$ cat config.mk
export PLATFORM = asap7
export DESIGN_NAME = d_split_ctrl
export DESIGN_NICKNAME = d
export VERILOG_FILES = /design/src/rtl/d_split_ctrl.sv
export SDC_FILE = /design/constraint.sdc
export NUM_CORES = 1
export LEC_CHECK = 0
export BUFFER_PORTS_ARGS = -buffer_cell BUFx4_ASAP7_75t_R
export CAP_MARGIN = 40
export CORE_MARGIN = 3
export CORE_UTILIZATION = 51
export CORNER = BC
export DETAILED_ROUTE_END_ITERATION = 10
export PLACE_DENSITY = 0.8
export SETUP_SLACK_MARGIN = 15.0
export SYNTH_ARGS = -nofsm -noshare
export SYNTH_HDL_FRONTEND = slang
export SYNTH_SLANG_ARGS = --single-unit
$ cat constraint.sdc
# times in ps, capacitances in fF
create_clock -name clk -period 310 [get_ports clk]
set_input_delay 46.5 -clock clk [delete_from_list [all_inputs] [get_ports clk]]
set_output_delay 46.5 -clock clk [all_outputs]
set_load 10 [all_outputs]
$ cat src/rtl/d_split_ctrl.sv
// rtl/d_split_ctrl.sv - even/odd dcache split-access sequencer
// Runs one load/store at a time through lookup, miss/wake replay and merge capture.
module d_split_ctrl #(
    parameter int OOO_TAG_SIZE = 10,
    parameter int MAX_RETRY    = 3
) (
    input  logic                    clk,
    input  logic                    rst,
    input  logic                    req_valid,
    output logic                    req_ready,
    input  logic [31:0]             req_addr,
    input  logic [1:0]              req_size,
    input  logic                    req_sext,
    input  logic [2:0]              req_op,
    input  logic [OOO_TAG_SIZE-1:0] req_tag,
    output logic                    lk_e_valid,
    output logic [31:0]             lk_e_addr,
    output logic                    lk_o_valid,
    output logic [31:0]             lk_o_addr,
    input  logic                    hit_e,
    input  logic                    hit_o,
    output logic                    miss_e,
    output logic                    miss_o,
    input  logic                    wake_e,
    input  logic                    wake_o,
    output logic                    use_e_as_0,
    output logic                    need_p1,
    output logic [1:0]              mrg_size,
    output logic                    mrg_sext,
    input  logic [31:0]             mrg_data,
    output logic                    resp_valid,
    input  logic                    resp_ready,
    output logic [31:0]             resp_data,
    output logic [OOO_TAG_SIZE-1:0] resp_tag,
    output logic                    resp_err
);
    localparam int RW = (MAX_RETRY < 1) ? 1 : $clog2(MAX_RETRY + 1);
    localparam logic [2:0] OP_LD = 3'd1;
    localparam logic [2:0] OP_ST = 3'd2;

    typedef enum logic [2:0] {IDLE, LOOKUP, CHECK, WAIT, RESP} state_t;

    state_t                  state_q, state_d;
    logic [31:0]             addr_q;
    logic [1:0]              size_q;
    logic                    sext_q;
    logic [2:0]              op_q;
    logic [OOO_TAG_SIZE-1:0] tag_q;
    logic [RW-1:0]           retry_q;
    logic                    pend_e_q, pend_o_q;
    logic [31:0]             resp_data_q;
    logic                    resp_err_q;

    logic [31:0] line0, line1;
    logic [4:0]  bytes5;
    logic        use_e, p1, need_e, need_o, busy;
    logic        all_hit, retry_max, req_illegal;
    logic        pend_e_nx, pend_o_nx;

    assign line0 = {addr_q[31:4], 4'b0000};
    assign line1 = line0 + 32'd16;
    assign use_e = ~addr_q[4];

    always_comb begin
        bytes5 = 5'd4;
        case (size_q)
            2'd0:    bytes5 = 5'd1;
            2'd1:    bytes5 = 5'd2;
            default: bytes5 = 5'd4;
        endcase
    end

    assign p1 = ({1'b0, addr_q[3:0]} + bytes5) > 5'd16;

    // Bank 0 holds line0; the other bank is only touched when the access crosses lines.
    assign need_e = use_e | p1;
    assign need_o = ~use_e | p1;

    assign busy        = (state_q != IDLE);
    assign all_hit     = (~need_e | hit_e) & (~need_o | hit_o);
    assign retry_max   = (retry_q == RW'(MAX_RETRY));
    assign req_illegal = ((req_op != OP_LD) && (req_op != OP_ST)) || (req_size == 2'd2);
    assign pend_e_nx   = pend_e_q & ~wake_e;
    assign pend_o_nx   = pend_o_q & ~wake_o;

    assign lk_e_addr  = busy ? (use_e ? line0 : line1) : 32'd0;
    assign lk_o_addr  = busy ? (use_e ? line1 : line0) : 32'd0;
    assign use_e_as_0 = busy & use_e;
    assign need_p1    = busy & p1;
    assign mrg_size   = busy ? size_q : 2'd0;
    assign mrg_sext   = busy & sext_q;
    assign resp_data  = resp_data_q;
    assign resp_err   = resp_err_q;
    assign resp_tag   = tag_q;

    always_ff @(posedge clk or negedge rst) begin
        if (!rst) state_q <= IDLE;
        else      state_q <= state_d;
    end

    always_comb begin
        state_d    = state_q;
        req_ready  = 1'b0;
        lk_e_valid = 1'b0;
        lk_o_valid = 1'b0;
        miss_e     = 1'b0;
        miss_o     = 1'b0;
        resp_valid = 1'b0;
        case (state_q)
            IDLE: begin
                req_ready = 1'b1;
                if (req_valid) state_d = req_illegal ? RESP : LOOKUP;
            end
            LOOKUP: begin
                lk_e_valid = need_e;
                lk_o_valid = need_o;
                state_d    = CHECK;
            end
            CHECK: begin
                if (all_hit || retry_max) begin
                    state_d = RESP;
                end else begin
                    miss_e  = need_e & ~hit_e;
                    miss_o  = need_o & ~hit_o;
                    state_d = WAIT;
                end
            end
            WAIT: begin
                if (!pend_e_nx && !pend_o_nx) state_d = LOOKUP;
            end
            RESP: begin
                resp_valid = 1'b1;
                if (resp_ready) state_d = IDLE;
            end
            default: state_d = IDLE;
        endcase
    end

    always_ff @(posedge clk or negedge rst) begin
        if (!rst) begin
            addr_q      <= '0;
            size_q      <= '0;
            sext_q      <= 1'b0;
            op_q        <= '0;
            tag_q       <= '0;
            retry_q     <= '0;
            pend_e_q    <= 1'b0;
            pend_o_q    <= 1'b0;
            resp_data_q <= '0;
            resp_err_q  <= 1'b0;
        end else begin
            case (state_q)
                IDLE: begin
                    if (req_valid) begin
                        addr_q      <= req_addr;
                        size_q      <= req_size;
                        sext_q      <= req_sext;
                        op_q        <= req_op;
                        tag_q       <= req_tag;
                        retry_q     <= '0;
                        pend_e_q    <= 1'b0;
                        pend_o_q    <= 1'b0;
                        resp_data_q <= '0;
                        resp_err_q  <= req_illegal;
                    end
                end
                CHECK: begin
                    if (all_hit) begin
                        resp_data_q <= (op_q == OP_LD) ? mrg_data : 32'd0;
                    end else if (retry_max) begin
                        resp_data_q <= '0;
                        resp_err_q  <= 1'b1;
                    end else begin
                        pend_e_q <= need_e & ~hit_e;
                        pend_o_q <= need_o & ~hit_o;
                        retry_q  <= retry_q + RW'(1);
                    end
                end
                WAIT: begin
                    pend_e_q <= pend_e_nx;
                    pend_o_q <= pend_o_nx;
                end
                RESP: begin
                    if (resp_ready) retry_q <= '0;
                end
                default: ;
            endcase
        end
    end
endmodule

Yosys cells after proc, flatten, opt, wreduce, memory -nomap -nowiden
Index checks and enable logic that the tools add are counted.

Bits of input ports: 88. Word-level logic and storage cells: 110. Output and inout port bits: 118. Register bits: 88.

Equal/unequal tests: 17. Reduce and logical (&&, ||, !) cells: 18. Bitwise operators: 19. Magnitude comparators: 1. Multiplexer cells: 41. Add/sub/neg operators: 3.

Operators by type and width (count): two-way mux 32 bit (8); one-hot mux 32 bit (2 select lines) (1); adder 32 x 5 -> 32 bit (second input constant) (1); two-way mux 1 bit (16); two-way mux 3 bit (5); one-hot mux 3 bit (5 select lines) (1); inequality test 2 bit (second input constant) (6); two-way mux 2 bit (5); nonzero test 3 bit (3); bitwise AND 1 bit (8); AND reduction 4 bit (2); inverter 1 bit (7); == test 3 x 1 -> 1 bit (second input constant) (2); == test 3 x 2 -> 1 bit (second input constant) (2); one-hot mux 1 bit (3 select lines) (2); one-hot mux 2 bit (3 select lines) (1); one-hot mux 3 bit (2 select lines) (1); AND reduction 3 bit (2); adder 4 x 5 -> 5 bit (1); greater-than comparator 5 bit (second input constant) (1); AND reduction 5 bit (1); == test 2 bit (second input constant) (2); OR 1 bit (4); == test 3 bit (second input constant) (1); other kinds (13) (16).

Depth between registers and ports, before layout
Gate-level depths: netlist of the first run.

Word-level depth: 11. Depth in mapped cells: 7. Mapped depth without buffers: 5.

Worst setup path after synthesis of the first run
OpenSTA, ideal clock, no wires.

Path kind: register -> output. From: register addr_q[6]. To: output lk_e_addr[29]. Data required time: 263.5 ps. Cell stages (with the launch flop): 7. Slack: 22.2 ps. Data arrival time: 241.3 ps. Buffers on the path: 1. Cell sequence: DFFASRHQNx1 -> OR5x1 -> OR4x2 -> OR3x1 -> BUFx6f -> OR4x1 -> AOI21x1.

Word-level cells in the longest chain between the ends: 3.

RTL lines: start: declaration (RTL line 44) `logic [31:0] addr_q;`; start signal: assignment (RTL line 155) `addr_q <= req_addr;`; adder 32 x 5 -> 32 bit (RTL line 61) `assign line1 = line0 + 32'd16;`; two-way mux 32 bit (2 in a row) (RTL line 86) `assign lk_e_addr = busy ? (use_e ? line0 : line1) : 32'd0;`; end: declaration (RTL line 17) `output logic [31:0] lk_e_addr,`.

Every way passes these cells.

Final worst setup path of the first run
From: register addr_q[8]. To: output lk_e_addr[19].

Same word-level chain as after synthesis.

==> results of run 1 <==
how the worst min path moves through the flow:
| stage | to | slack (ps) | cells past startpoint |
|---|---|---|---|
| floorplan | addr_q[0]$_DFFE_PN0P_ | 30 | 0 |
| global placement | resp_err$_DFFE_PN0P_ | 41 | 1 |
| detailed placement | resp_err$_DFFE_PN0P_ | 41 | 1 |
| CTS | resp_data[29]$_DFFE_PN0P_ | 11 | 2 |
| global route | resp_data[12]$_DFFE_PN0P_ | 10 | 2 |
| finish | resp_data[27]$_DFFE_PN0P_ | 10 | 1 |
stage by stage:
| stage | util | TNS [ps] |
|---|---|---|
| final | 0.7544 | -48.12 |
| after global routing | 0.7544 | -151.9 |
| after CTS | 0.7485 | -32.62 |
| after detailed placement | 0.7202 | 0 |
| after global placement | 0.7202 | 0 |
| after floorplan | - | 0 |
metal layers:
| layer | track usage | vias to the layer above |
|---|---|---|
| M7 | 0 | - |
| M6 | 0 | 0 |
| M5 | 0.06648 | 0 |
| M4 | 0.05225 | 179 |
| M3 | 0.1501 | 393 |
| M2 | 0.1299 | 3024 |
| M1 | - | 2158 |
synth_stat cells, drive strengths merged:
library cell	number
AND2	13
AND3	19
AND5	2
AO21	61
AO22	32
AO221	1
AOI21	3
AOI211	2
AOI22	1
BUF	48
DFFASRHQN	88
INV	58
NAND2	12
NAND3	2
NOR2	82
NOR3	1
OA21	6
OA211	13
OAI21	12
OAI22	2
OR2	9
OR3	18
OR4	8
OR5	4
TIEHI	1
TIELO	1
XNOR2	2
XOR2	4
state kept, by name, indices dropped and copies added (netlist names):
name and flops:
pend_o_q 1, resp_err 1, state_q 3, addr_q 32
sext_q 1, size_q 2, retry_q 2, op_q 3
resp_tag 10, pend_e_q 1, resp_data 32
area by class of cell:
| cell class | instances | area [sq um] |
|---|---|---|
| tie cells | 97 | 4.243 |
| fillers | 705 | 32.63 |
| clock inverters | 4 | 0.3499 |
| clock buffers | 12 | 1.239 |
| flip-flops and latches | 88 | 33.36 |
| inverters | 58 | 2.552 |
| repair buffers | 235 | 25.14 |
| well taps | 84 | 2.449 |
| multi-input cells | 309 | 30.92 |
report_power, final:
part / switching (mW) / total [mW] / internal, mW
registers: 0.129 / 0.667 / 0.539
clock network: 0.152 / 0.253 / 0.101
logic: 1.25 / 2.05 / 0.795
total: 1.53 / 2.97 / 1.43
timing repair:
action,4_1_cts,5_1_grt
endpoints found under the setup margin,20,27
pin swaps,17,7
setup buffers,8,7
gates resized for setup,49,6
critical path, stage by stage (launching register included):
cell	delay [ps]
DFFASRHQNx1	45
OR5x1	37
OR4x2	37
OR4x2	45
XOR2x2	29
AND2x4	15
BUFx12f	13
logic make-up (layout without fill, tap and decap cells):
logic type | after synthesis | after routing | share of synthesized area
compound gates | 133 | 133 | 0.2035
xor+xnor | 6 | 6 | 0.01364
buf+inv | 106 | 309 | 0.08988
flops | 88 | 88 | 0.4727
other cells | 2 | 97 | 0.001240
simple gates | 170 | 170 | 0.2190
==> summary.md, run 1 <==
| Metric | Value |
|---|---|
| Worst Max-Slew Pin Slew | `217.3 ps` |
| CP Launch Type | `flop` |
| Setup crit start | `addr_q[8]$_DFFE_PN0P_` |
| R2r endpoint | `resp_data[17]$_DFFE_PN0P_` |
| Vias per inst | `6.487` |
| Clock-pin slew on the worst setup and hold paths | `21 ps` |
| Clk Latency, worst-skew pair | `48 ps` |
| Largest net degree at the start of global routing | `89` |
| Final setup violation count | `11` |
| ANT cells | `0` |
| Ranking of synthesized cells by area | `DFFASRHQNx1 47%, NOR2x1 10%, AO21x1 7.4%` |
| Dpl cell area | `95.70 sq um` |
| DRT Pass-1 Iters | `4` |
| Post-synth top area share | `0.4727` |
| First-pass GRT wire length | `3.189 mm` |
| Placed Cells incl. Taps | `856` |
| M4 wire length | `307 um` |
| Hold Buf Count CTS | `0` |
| Failing checks | `negative setup slack` |
| Layout Cells excl Fill | `887` |
| IO Count | `206` |
| CP endpoint kind | `output port` |
| Arrival time at the worst endpoint | `272 ps` |
| Clock tree sinks | `88` |
| Vias in the first global route | `5550` |
| Setup CP Type | `flop to output port` |
| CTS Buf Count | `9` |
| Outcome | `finished with violations` |
| Pwr dens | `29580 nW/um^2` |
| H-tree levels | `3` |
| Final hold violations | `0` |
| Slew headroom | `0.3211` |
| Synth-to-Final Area Change | `42.07%` |
| Mapped Area | `70.57 sq um` |
| P_leak | `54.24 nW` |
| DR iter-0 viols | `129` |
| CTS tree | `done` |
| Largest area contributor in the netlist | `DFFASRHQNx1` |
| Final Cycle Share | `1.027` |
| Placer Congestion | `0.5571` |
| Crit path max fanout | `7` |
| Commonest non-fill, non-tap cells in the layout | `185 x BUFx4, 88 x DFFASRHQNx1, 88 x TIEHIx1` |
| WL M3 | `953 um` |
| Total power draw | `2.966 mW` |
| Maximum clock frequency | `3140 MHz` |
| Mean routed wirelength per cell | `2.417 um` |
| Synth unique cells | `33` |
| Seq/Total Area, Yosys | `0.4727` |
| Fin worst setup slack | `-8.495 ps` |
| End of the critical path | `lk_e_addr[19]` |
| Gate Count Post-Synth | `505` |
| Reg2reg path depth | `5` |
| Final ANT Viol Nets | `0` |
| CP Data Required Time | `264 ps` |
| Reg2reg setup slack | `60 ps` |
| Clock Tree Buf Depth | `2` |
| Total Wirelength | `2.144 mm` |
| Worst Setup Slack post-DPL | `23.70 ps` |
| Worst min-delay path category | `input pin to async pin` |
| Avg Synthesized Cell Area | `0.1397 sq um` |
| Starting density of the core | `0.5311` |
| # port buffers | `196` |
| Global Route Usage Sum | `0.07996` |
| Skew final | `2.833 ps` |
| Die Height | `17.76 um` |
| Via Count | `5754` |
| Die Footprint | `315.5 sq um` |
| DRC | `0` |
| Reg2reg start | `size_q[0]$_DFFE_PN0P_` |
| M2 WL | `598 um` |
| Total grt overflow | `0` |
| Core ar. | `132.9 sq um` |
| Share of post-route cells with drive strength above 1 | `0.3823` |
| Die X | `17.76 um` |
| Nets | `886` |
| Ys Warns | `1` |
| Root buffer cell | `BUFx4` |
| DP HPWL | `1.726 mm` |
| RSZ-0062 raised after global routing | `true` |
| Rows | `42` |
| Peak supply drop | `7.999 mV` |
| Max Used Layer | `M5` |
| Most common cell after layout, fill and taps aside | `BUFx4` |
| Final Max Slew Viols | `0` |
| Non-Filler Cell Area, Final | `100.3 sq um` |
| Hold WS | `9.932 ps` |
| Final min period | `318.5 ps` |
| Number of synthesized register bits | `88` |
| # Max-Cap Violations | `0` |
Note: power is estimated with default switching activity, not from simulation.
==> inputs of run 2 (changes only) <==
--- a/config.mk
+++ b/config.mk
@@ -5,13 +5,14 @@
 export SDC_FILE = /design/constraint.sdc
 export NUM_CORES = 1
 export LEC_CHECK = 0
+export ABC_AREA = 1
 export BUFFER_PORTS_ARGS = -buffer_cell BUFx4_ASAP7_75t_R
 export CAP_MARGIN = 40
 export CORE_MARGIN = 3
-export CORE_UTILIZATION = 51
+export CORE_UTILIZATION = 30
 export CORNER = BC
 export DETAILED_ROUTE_END_ITERATION = 10
-export PLACE_DENSITY = 0.8
+export PLACE_DENSITY = 0.51
 export SETUP_SLACK_MARGIN = 15.0
 export SYNTH_ARGS = -nofsm -noshare
 export SYNTH_HDL_FRONTEND = slang
==> run 2 against run 1 <==
Against the previous run:
- the run now ends clean
- worst setup slack improved by 21 ps
- non-clock buffer count down 3
- core utilization shrank 32 points
- clock skew grew 1.6 ps
- clock-buffer cell count shrank 2
- die area increased by 55%
- first-iteration DRC count decreased by 26%
- combinational power grew 35%
- synthesized cell count up 17%
- area after synthesis up 10%
- critical endpoint is now lk_e_addr[29]
==> summary.md, run 2 <==
| Metric | Value |
|---|---|
| Outcome | `finished, final reports clean` |
| Ranking of synthesized cells by area | `DFFASRHQNx1 43%, OAI21x1 9.3%, NAND2x1 6.4%` |
| Largest area contributor in the netlist | `DFFASRHQNx1` |
| Share of post-route cells with drive strength above 1 | `0.3694` |
| IO Count | `206` |
| DP HPWL | `1.925 mm` |
| Crit path max fanout | `5` |
| H-tree levels | `3` |
| Avg Synthesized Cell Area | `0.1318 sq um` |
| Final setup violation count | `0` |
| RSZ-0062 raised after global routing | `true` |
| # Max-Cap Violations | `0` |
| # port buffers | `196` |
| Fin worst setup slack | `12.33 ps` |
| Synth unique cells | `32` |
| CP Launch Type | `flop` |
| WL M3 | `973 um` |
| Final setup TNS | `0 ps` |
| Ys Warns | `1` |
| Synth top cells by count | `104 x INVx1, 88 x DFFASRHQNx1, 62 x OAI21x1` |
| Slew headroom | `0.3129` |
| Prevailing post-synth register cell | `DFFASRHQNx1` |
| Root buffer cell | `BUFx4` |
| Final min period | `297.7 ps` |
| Non-Filler Cell Area, Final | `108.4 sq um` |
| Placer Congestion | `0.5305` |
| Total Wirelength | `2.464 mm` |
| Final hold violations | `0` |
| Clock tree sinks | `88` |
| Reg2reg setup slack | `64 ps` |
| Dpl cell area | `103.1 sq um` |
| Layout Cells excl Fill | `1012` |
| Slowest cell on crit path | `DFFASRHQNx1` |
| Via Count | `6238` |
| Die X | `22.11 um` |
| Core ar. | `251.2 sq um` |
| Total power draw | `3.712 mW` |
| Mean routed wirelength per cell | `2.435 um` |
| Largest net degree at the start of global routing | `89` |
| Total grt overflow | `0` |
| First-pass GRT wire length | `3.606 mm` |
| Worst Max-Slew Pin Slew | `219.9 ps` |
| DRC | `0` |
| Asr flop ratio synth | `1.000` |
| Final ANT Viol Nets | `0` |
| Slowest stage delay, CP | `51 ps` |
| Count leader, synth | `INVx1` |
| Skew final | `4.476 ps` |
| M2 WL | `832 um` |
| Worst min-delay path category | `input pin to flop` |
| Post-synth top area share | `0.4284` |
| Mapped Area | `77.87 sq um` |
| Starting density of the core | `0.3101` |
| Vias in the first global route | `6054` |
| Setup CP Type | `flop to output port` |
| DR iter-0 viols | `95` |
| Maximum clock frequency | `3359 MHz` |
| Vias per inst | `6.164` |
| Final Max Slew Viols | `0` |
| Clock Tree Buf Depth | `2` |
| Seq/Total Area, Yosys | `0.4284` |
| Clk Latency, worst-skew pair | `50 ps` |
| M4 wire length | `399 um` |
| Pwr dens | `34250 nW/um^2` |
| Global Route Usage Sum | `0.05976` |
| Commonest non-fill, non-tap cells in the layout | `191 x BUFx4, 101 x INVx1, 88 x DFFASRHQNx1, 88 x TIEHIx1, 62 x OAI21x1` |
| P_leak | `58.60 nW` |
| Arrival time at the worst endpoint | `251 ps` |
| DRT Pass-1 Iters | `4` |
| Clock-pin slew on the worst setup and hold paths | `25 ps` |
| Die Footprint | `488.9 sq um` |
| Rows | `58` |
| Number of synthesized register bits | `88` |
| Worst path cell trace | `NOR2x2, NAND2x2, NOR2x2, NAND2x2, NOR2x2, NAND2x2, BUFx3, OAI21x1, AOI21x1, BUFx6f` |
| Gate Count Post-Synth | `591` |
| ANT cells | `0` |
| CP Data Required Time | `264 ps` |
| Die Height | `22.11 um` |
| Synth-to-Final Area Change | `39.19%` |
| Most common cell after layout, fill and taps aside | `BUFx4` |
| CTS tree | `done` |
| Worst Setup Slack post-DPL | `28.98 ps` |
| Peak supply drop | `10.62 mV` |
| Final Cycle Share | `0.9602` |
| Placed Cells incl. Taps | `970` |
| CTS Buf Count | `9` |
| CP endpoint kind | `output port` |
| Nets | `979` |
-- run 2: worst paths after layout --
kind	start	endpoint	depth (start not counted)
worst max register to register	state_q[0]$_DFFE_PN0P_	resp_data[5]$_DFFE_PN0P_	8
worst max-delay path	addr_q[5]$_DFFE_PN0P_	lk_e_addr[29]	10
worst min-delay path	mrg_data[27]	resp_data[27]$_DFFE_PN0P_	3
worst min register to register	resp_data[8]$_DFFE_PN0P_	resp_data[8]$_DFFE_PN0P_	1
min in group asynchronous	rst	resp_tag[1]$_DFFE_PN0P_	1
max in group asynchronous	rst	resp_data[22]$_DFFE_PN0P_	1
-- run 2: area by class of cell --
| type | count | area [sq um] |
|---|---|---|
| clock inverter | 6 | 1.006 |
| multi-input combinational | 355 | 36.25 |
| fill | 1318 | 142.8 |
| clock buffer | 10 | 1.152 |
| sequential | 88 | 33.36 |
| inverter | 108 | 5.001 |
| tap | 116 | 3.383 |
| tie | 97 | 4.243 |
| timing repair buffer | 232 | 24.00 |
-- run 2: cell families (layout without fill, tap and decap cells) --
| family | count (synthesis) | after routing | share of synthesized area |
|---|---|---|---|
| compound gates | 158 | 158 | 0.2224 |
| xor+xnor | 2 | 2 | 0.004306 |
| buf+inv | 146 | 356 | 0.1075 |
| flops | 88 | 88 | 0.4284 |
| other cells | 2 | 97 | 0.001123 |
| simple gates | 195 | 195 | 0.2363 |
-- run 2: report_power, final --
| part | leakage, nW | internal (mW) | switching [mW] |
|---|---|---|---|
| Clock | 1.38 | 0.107 | 0.173 |
| Sequential | 9.75 | 0.546 | 0.110 |
| Combinational | 47.5 | 0.994 | 1.78 |
-- run 2: worst max-delay path, delay by kind of cell (launching register included) --
family / cells / cell delay (ps)
buffers and inverters: 2 / 37
flip-flops: 1 / 51
AND/OR/NAND/NOR: 6 / 87
AO/OA/AOI/OAI: 2 / 19
-- run 2: layer usage --
metal	up-vias	global-route usage
M1	2361	-
M2	3376	0.1166
M3	361	0.09774
M4	138	0.04864
M5	2	0.03640
M6	0	0
M7	-	0
-- run 2: what timing repair did --
| item | CTS | global route |
|---|---|---|
| setup buffers | 20 | 6 |
| hold buffers | 0 | 0 |
| gates resized for setup | 17 | 23 |
| setup endpoints to repair | 28 | 14 |
| pin swaps | 7 | 6 |
-- run 2: stage by stage --
step           hold WS (ps)  utilization
3_3_place_gp          37.45       0.4104
4_1_cts               7.299       0.4275
5_1_grt               5.838       0.4316
6_report              8.520       0.4316
2_1_floorplan         29.60            -
3_5_place_dp          38.06       0.4104
==> inputs of run 3 (changes only) <==
--- a/config.mk
+++ b/config.mk
@@ -8,11 +8,13 @@
 export ABC_AREA = 1
 export BUFFER_PORTS_ARGS = -buffer_cell BUFx4_ASAP7_75t_R
 export CAP_MARGIN = 40
+export CELL_PAD_IN_SITES_DETAIL_PLACEMENT = 2
+export CELL_PAD_IN_SITES_GLOBAL_PLACEMENT = 2
 export CORE_MARGIN = 3
 export CORE_UTILIZATION = 30
 export CORNER = BC
 export DETAILED_ROUTE_END_ITERATION = 10
-export PLACE_DENSITY = 0.51
+export PLACE_DENSITY = 0.75
 export SETUP_SLACK_MARGIN = 15.0
 export SYNTH_ARGS = -nofsm -noshare
 export SYNTH_HDL_FRONTEND = slang
==> run 3 against run 2 <==
Against the previous run:
- total power up 3.5%
- clock-buffer cell count grew 2
- critical path depth is 1 lower
- maximum frequency is 1.6% higher
==> summary.md, run 3 (synthesis gave the netlist of run 2 again) <==
| Metric | Value |
|---|---|
| Outcome | `finished, final reports clean` |
| Hold Buf Count CTS | `0` |
| CP Depth | `9` |
| RSZ-0062 raised after global routing | `true` |
| WL M3 | `1.176 mm` |
| M2 WL | `917 um` |
| Worst Hold Launch | `mrg_data[25]` |
| Vias in the first global route | `6533` |
| CTS tree | `done` |
| Worst Setup Slack post-DPL | `26.23 ps` |
| Global Route Usage Sum | `0.06488` |
| Maximum clock frequency | `3414 MHz` |
| P_leak | `59.82 nW` |
| Reg2reg setup slack | `59 ps` |
| Total Wirelength | `2.695 mm` |
| Slowest stage delay, CP | `50 ps` |
| End of the critical path | `lk_e_addr[23]` |
| CTS Buf Count | `9` |
| Worst Max-Slew Pin Slew | `209.8 ps` |
| Core ar. | `251.2 sq um` |
| Reg2reg start | `state_q[0]$_DFFE_PN0P_` |
| CP Buf/Inv Count | `2` |
| Final Util | `0.4359` |
| Final hold violations | `0` |
| Clock-pin slew on the worst setup and hold paths | `21 ps` |
| M4 wire length | `398 um` |
| Max Used Layer | `M5` |
| Setup CP Type | `flop to output port` |
| Vias per inst | `6.127` |
| Crit path top cell by count | `NOR2x2` |
| Reg2reg path depth | `7` |
| Peak supply drop | `7.503 mV` |
| Root buffer cell | `BUFx4` |
| Clk Latency, worst-skew pair | `49 ps` |
| Largest net degree at the start of global routing | `89` |
| Starting density of the core | `0.3101` |
| Setup crit start | `addr_q[4]$_DFFE_PN0P_` |
| Mean routed wirelength per cell | `2.632 um` |
| Rows | `58` |
| ANT cells | `0` |
| Clock Tree Buf Depth | `2` |
| Final Max Slew Viols | `0` |
| CP Data Required Time | `264 ps` |
| Synth-to-Final Area Change | `40.59%` |
| Share of post-route cells with drive strength above 1 | `0.3767` |
| Most common cell after layout, fill and taps aside | `BUFx4` |
| Worst min-delay path category | `input pin to flop` |
| # port buffers | `196` |
| Placer Congestion | `0.5268` |
| Arrival time at the worst endpoint | `246 ps` |
| Hold WS | `11.55 ps` |
| CP endpoint kind | `output port` |
| Total grt overflow | `0` |
| First-pass GRT wire length | `3.919 mm` |
| Die Footprint | `488.9 sq um` |
| Worst path cell trace | `NOR2x2, NAND2x2, NOR2x2, NAND2x2, NOR2x2, INVx1, OR2x2, AND3x1, BUFx4` |
| DR iter-0 viols | `84` |
| Cell family with most CP delay | `simple AND/OR/NAND/NOR gates` |
| Final Cycle Share | `0.9449` |
| Final ANT Viol Nets | `0` |
| DP HPWL | `2.185 mm` |
| Pwr dens | `35100 nW/um^2` |
| Nets | `992` |
| Fin worst setup slack | `17.08 ps` |
| Slew headroom | `0.3443` |
| Final min period | `292.9 ps` |
| R2r endpoint | `resp_data[2]$_DFFE_PN0P_` |
| # Max-Cap Violations | `0` |
| IO Count | `206` |
| Commonest non-fill, non-tap cells in the layout | `194 x BUFx4, 102 x INVx1, 88 x DFFASRHQNx1, 88 x TIEHIx1, 62 x OAI21x1` |
| Final setup TNS | `0 ps` |
| DRC | `0` |
| Crit path max fanout | `3` |
| Skew final | `3.434 ps` |
| Via Count | `6274` |
| CP Launch Type | `flop` |
| Final setup violation count | `0` |
| H-tree levels | `3` |
| Die X | `22.11 um` |
| Slowest cell on crit path | `DFFASRHQNx1` |
| DRT Pass-1 Iters | `4` |
| Clock tree sinks | `88` |
| Die Height | `22.11 um` |
## run 3: cell types whose count changed in the layout (fill, tap and decap cells not counted), moves of 2 or more
cell,before,now
BUFx12,1,3
INVx5,4,2
BUFx4,191,194
AND3x4,1,3
BUFx3,31,39
CKINVDCx5p33,2,0
## run 3: power breakdown
group	internal, mW	switching, mW	total (mW)	leakage (nW)
Clock	0.141	0.156	0.297	1.57
Sequential	0.547	0.116	0.663	9.75
Combinational	1.07	1.81	2.88	48.5
## run 3: area by class of cell
class,instances,area (sq um)
tap,116,3.383
clock buffer,12,1.618
clock inverter,3,0.2624
multi-input combinational,355,36.41
fill,1639,141.7
inverter,108,4.943
timing repair buffer,245,25.27
sequential,88,33.36
tie,97,4.243
## run 3: how the worst min path moves through the flow
stage                                      to  slack [ps]  cells after the start
finish              resp_data[25]$_DFFE_PN0P_          12                      3
CTS                 resp_data[21]$_DFFE_PN0P_           9                      3
floorplan               addr_q[0]$_DFFE_PN0P_          30                      0
global route        resp_data[25]$_DFFE_PN0P_           8                      3
detailed placement   resp_data[8]$_DFFE_PN0P_          39                      1
global placement     resp_data[8]$_DFFE_PN0P_          38                      1
## run 3: timing repair
| action | 4_1_cts | 5_1_grt |
|---|---|---|
| resized for setup | 11 | 14 |
| setup endpoints to repair | 30 | 15 |
| setup buffers | 20 | 10 |
| pin swaps | 8 | 7 |
## run 3: worst min-delay path, stage by stage
cell and delay [ps]:
BUFx4 15, INVx1 7, OAI21x1 6
## run 3: layer usage
metal  up-vias  GRT usage
M1        2385          -
M2        3425     0.1213
M3         325     0.1201
M4         139    0.05111
M5           0    0.02868
M6           0          0
M7           -          0
## run 3: through the flow
step	power (mW)	std cells	area, sq um
after floorplan	2.699	686	82.03
after CTS	3.800	1014	108.1
after global placement	3.409	979	104.1
final	3.843	1024	109.5
after detailed placement	3.425	979	104.1
after global routing	3.980	1024	109.5
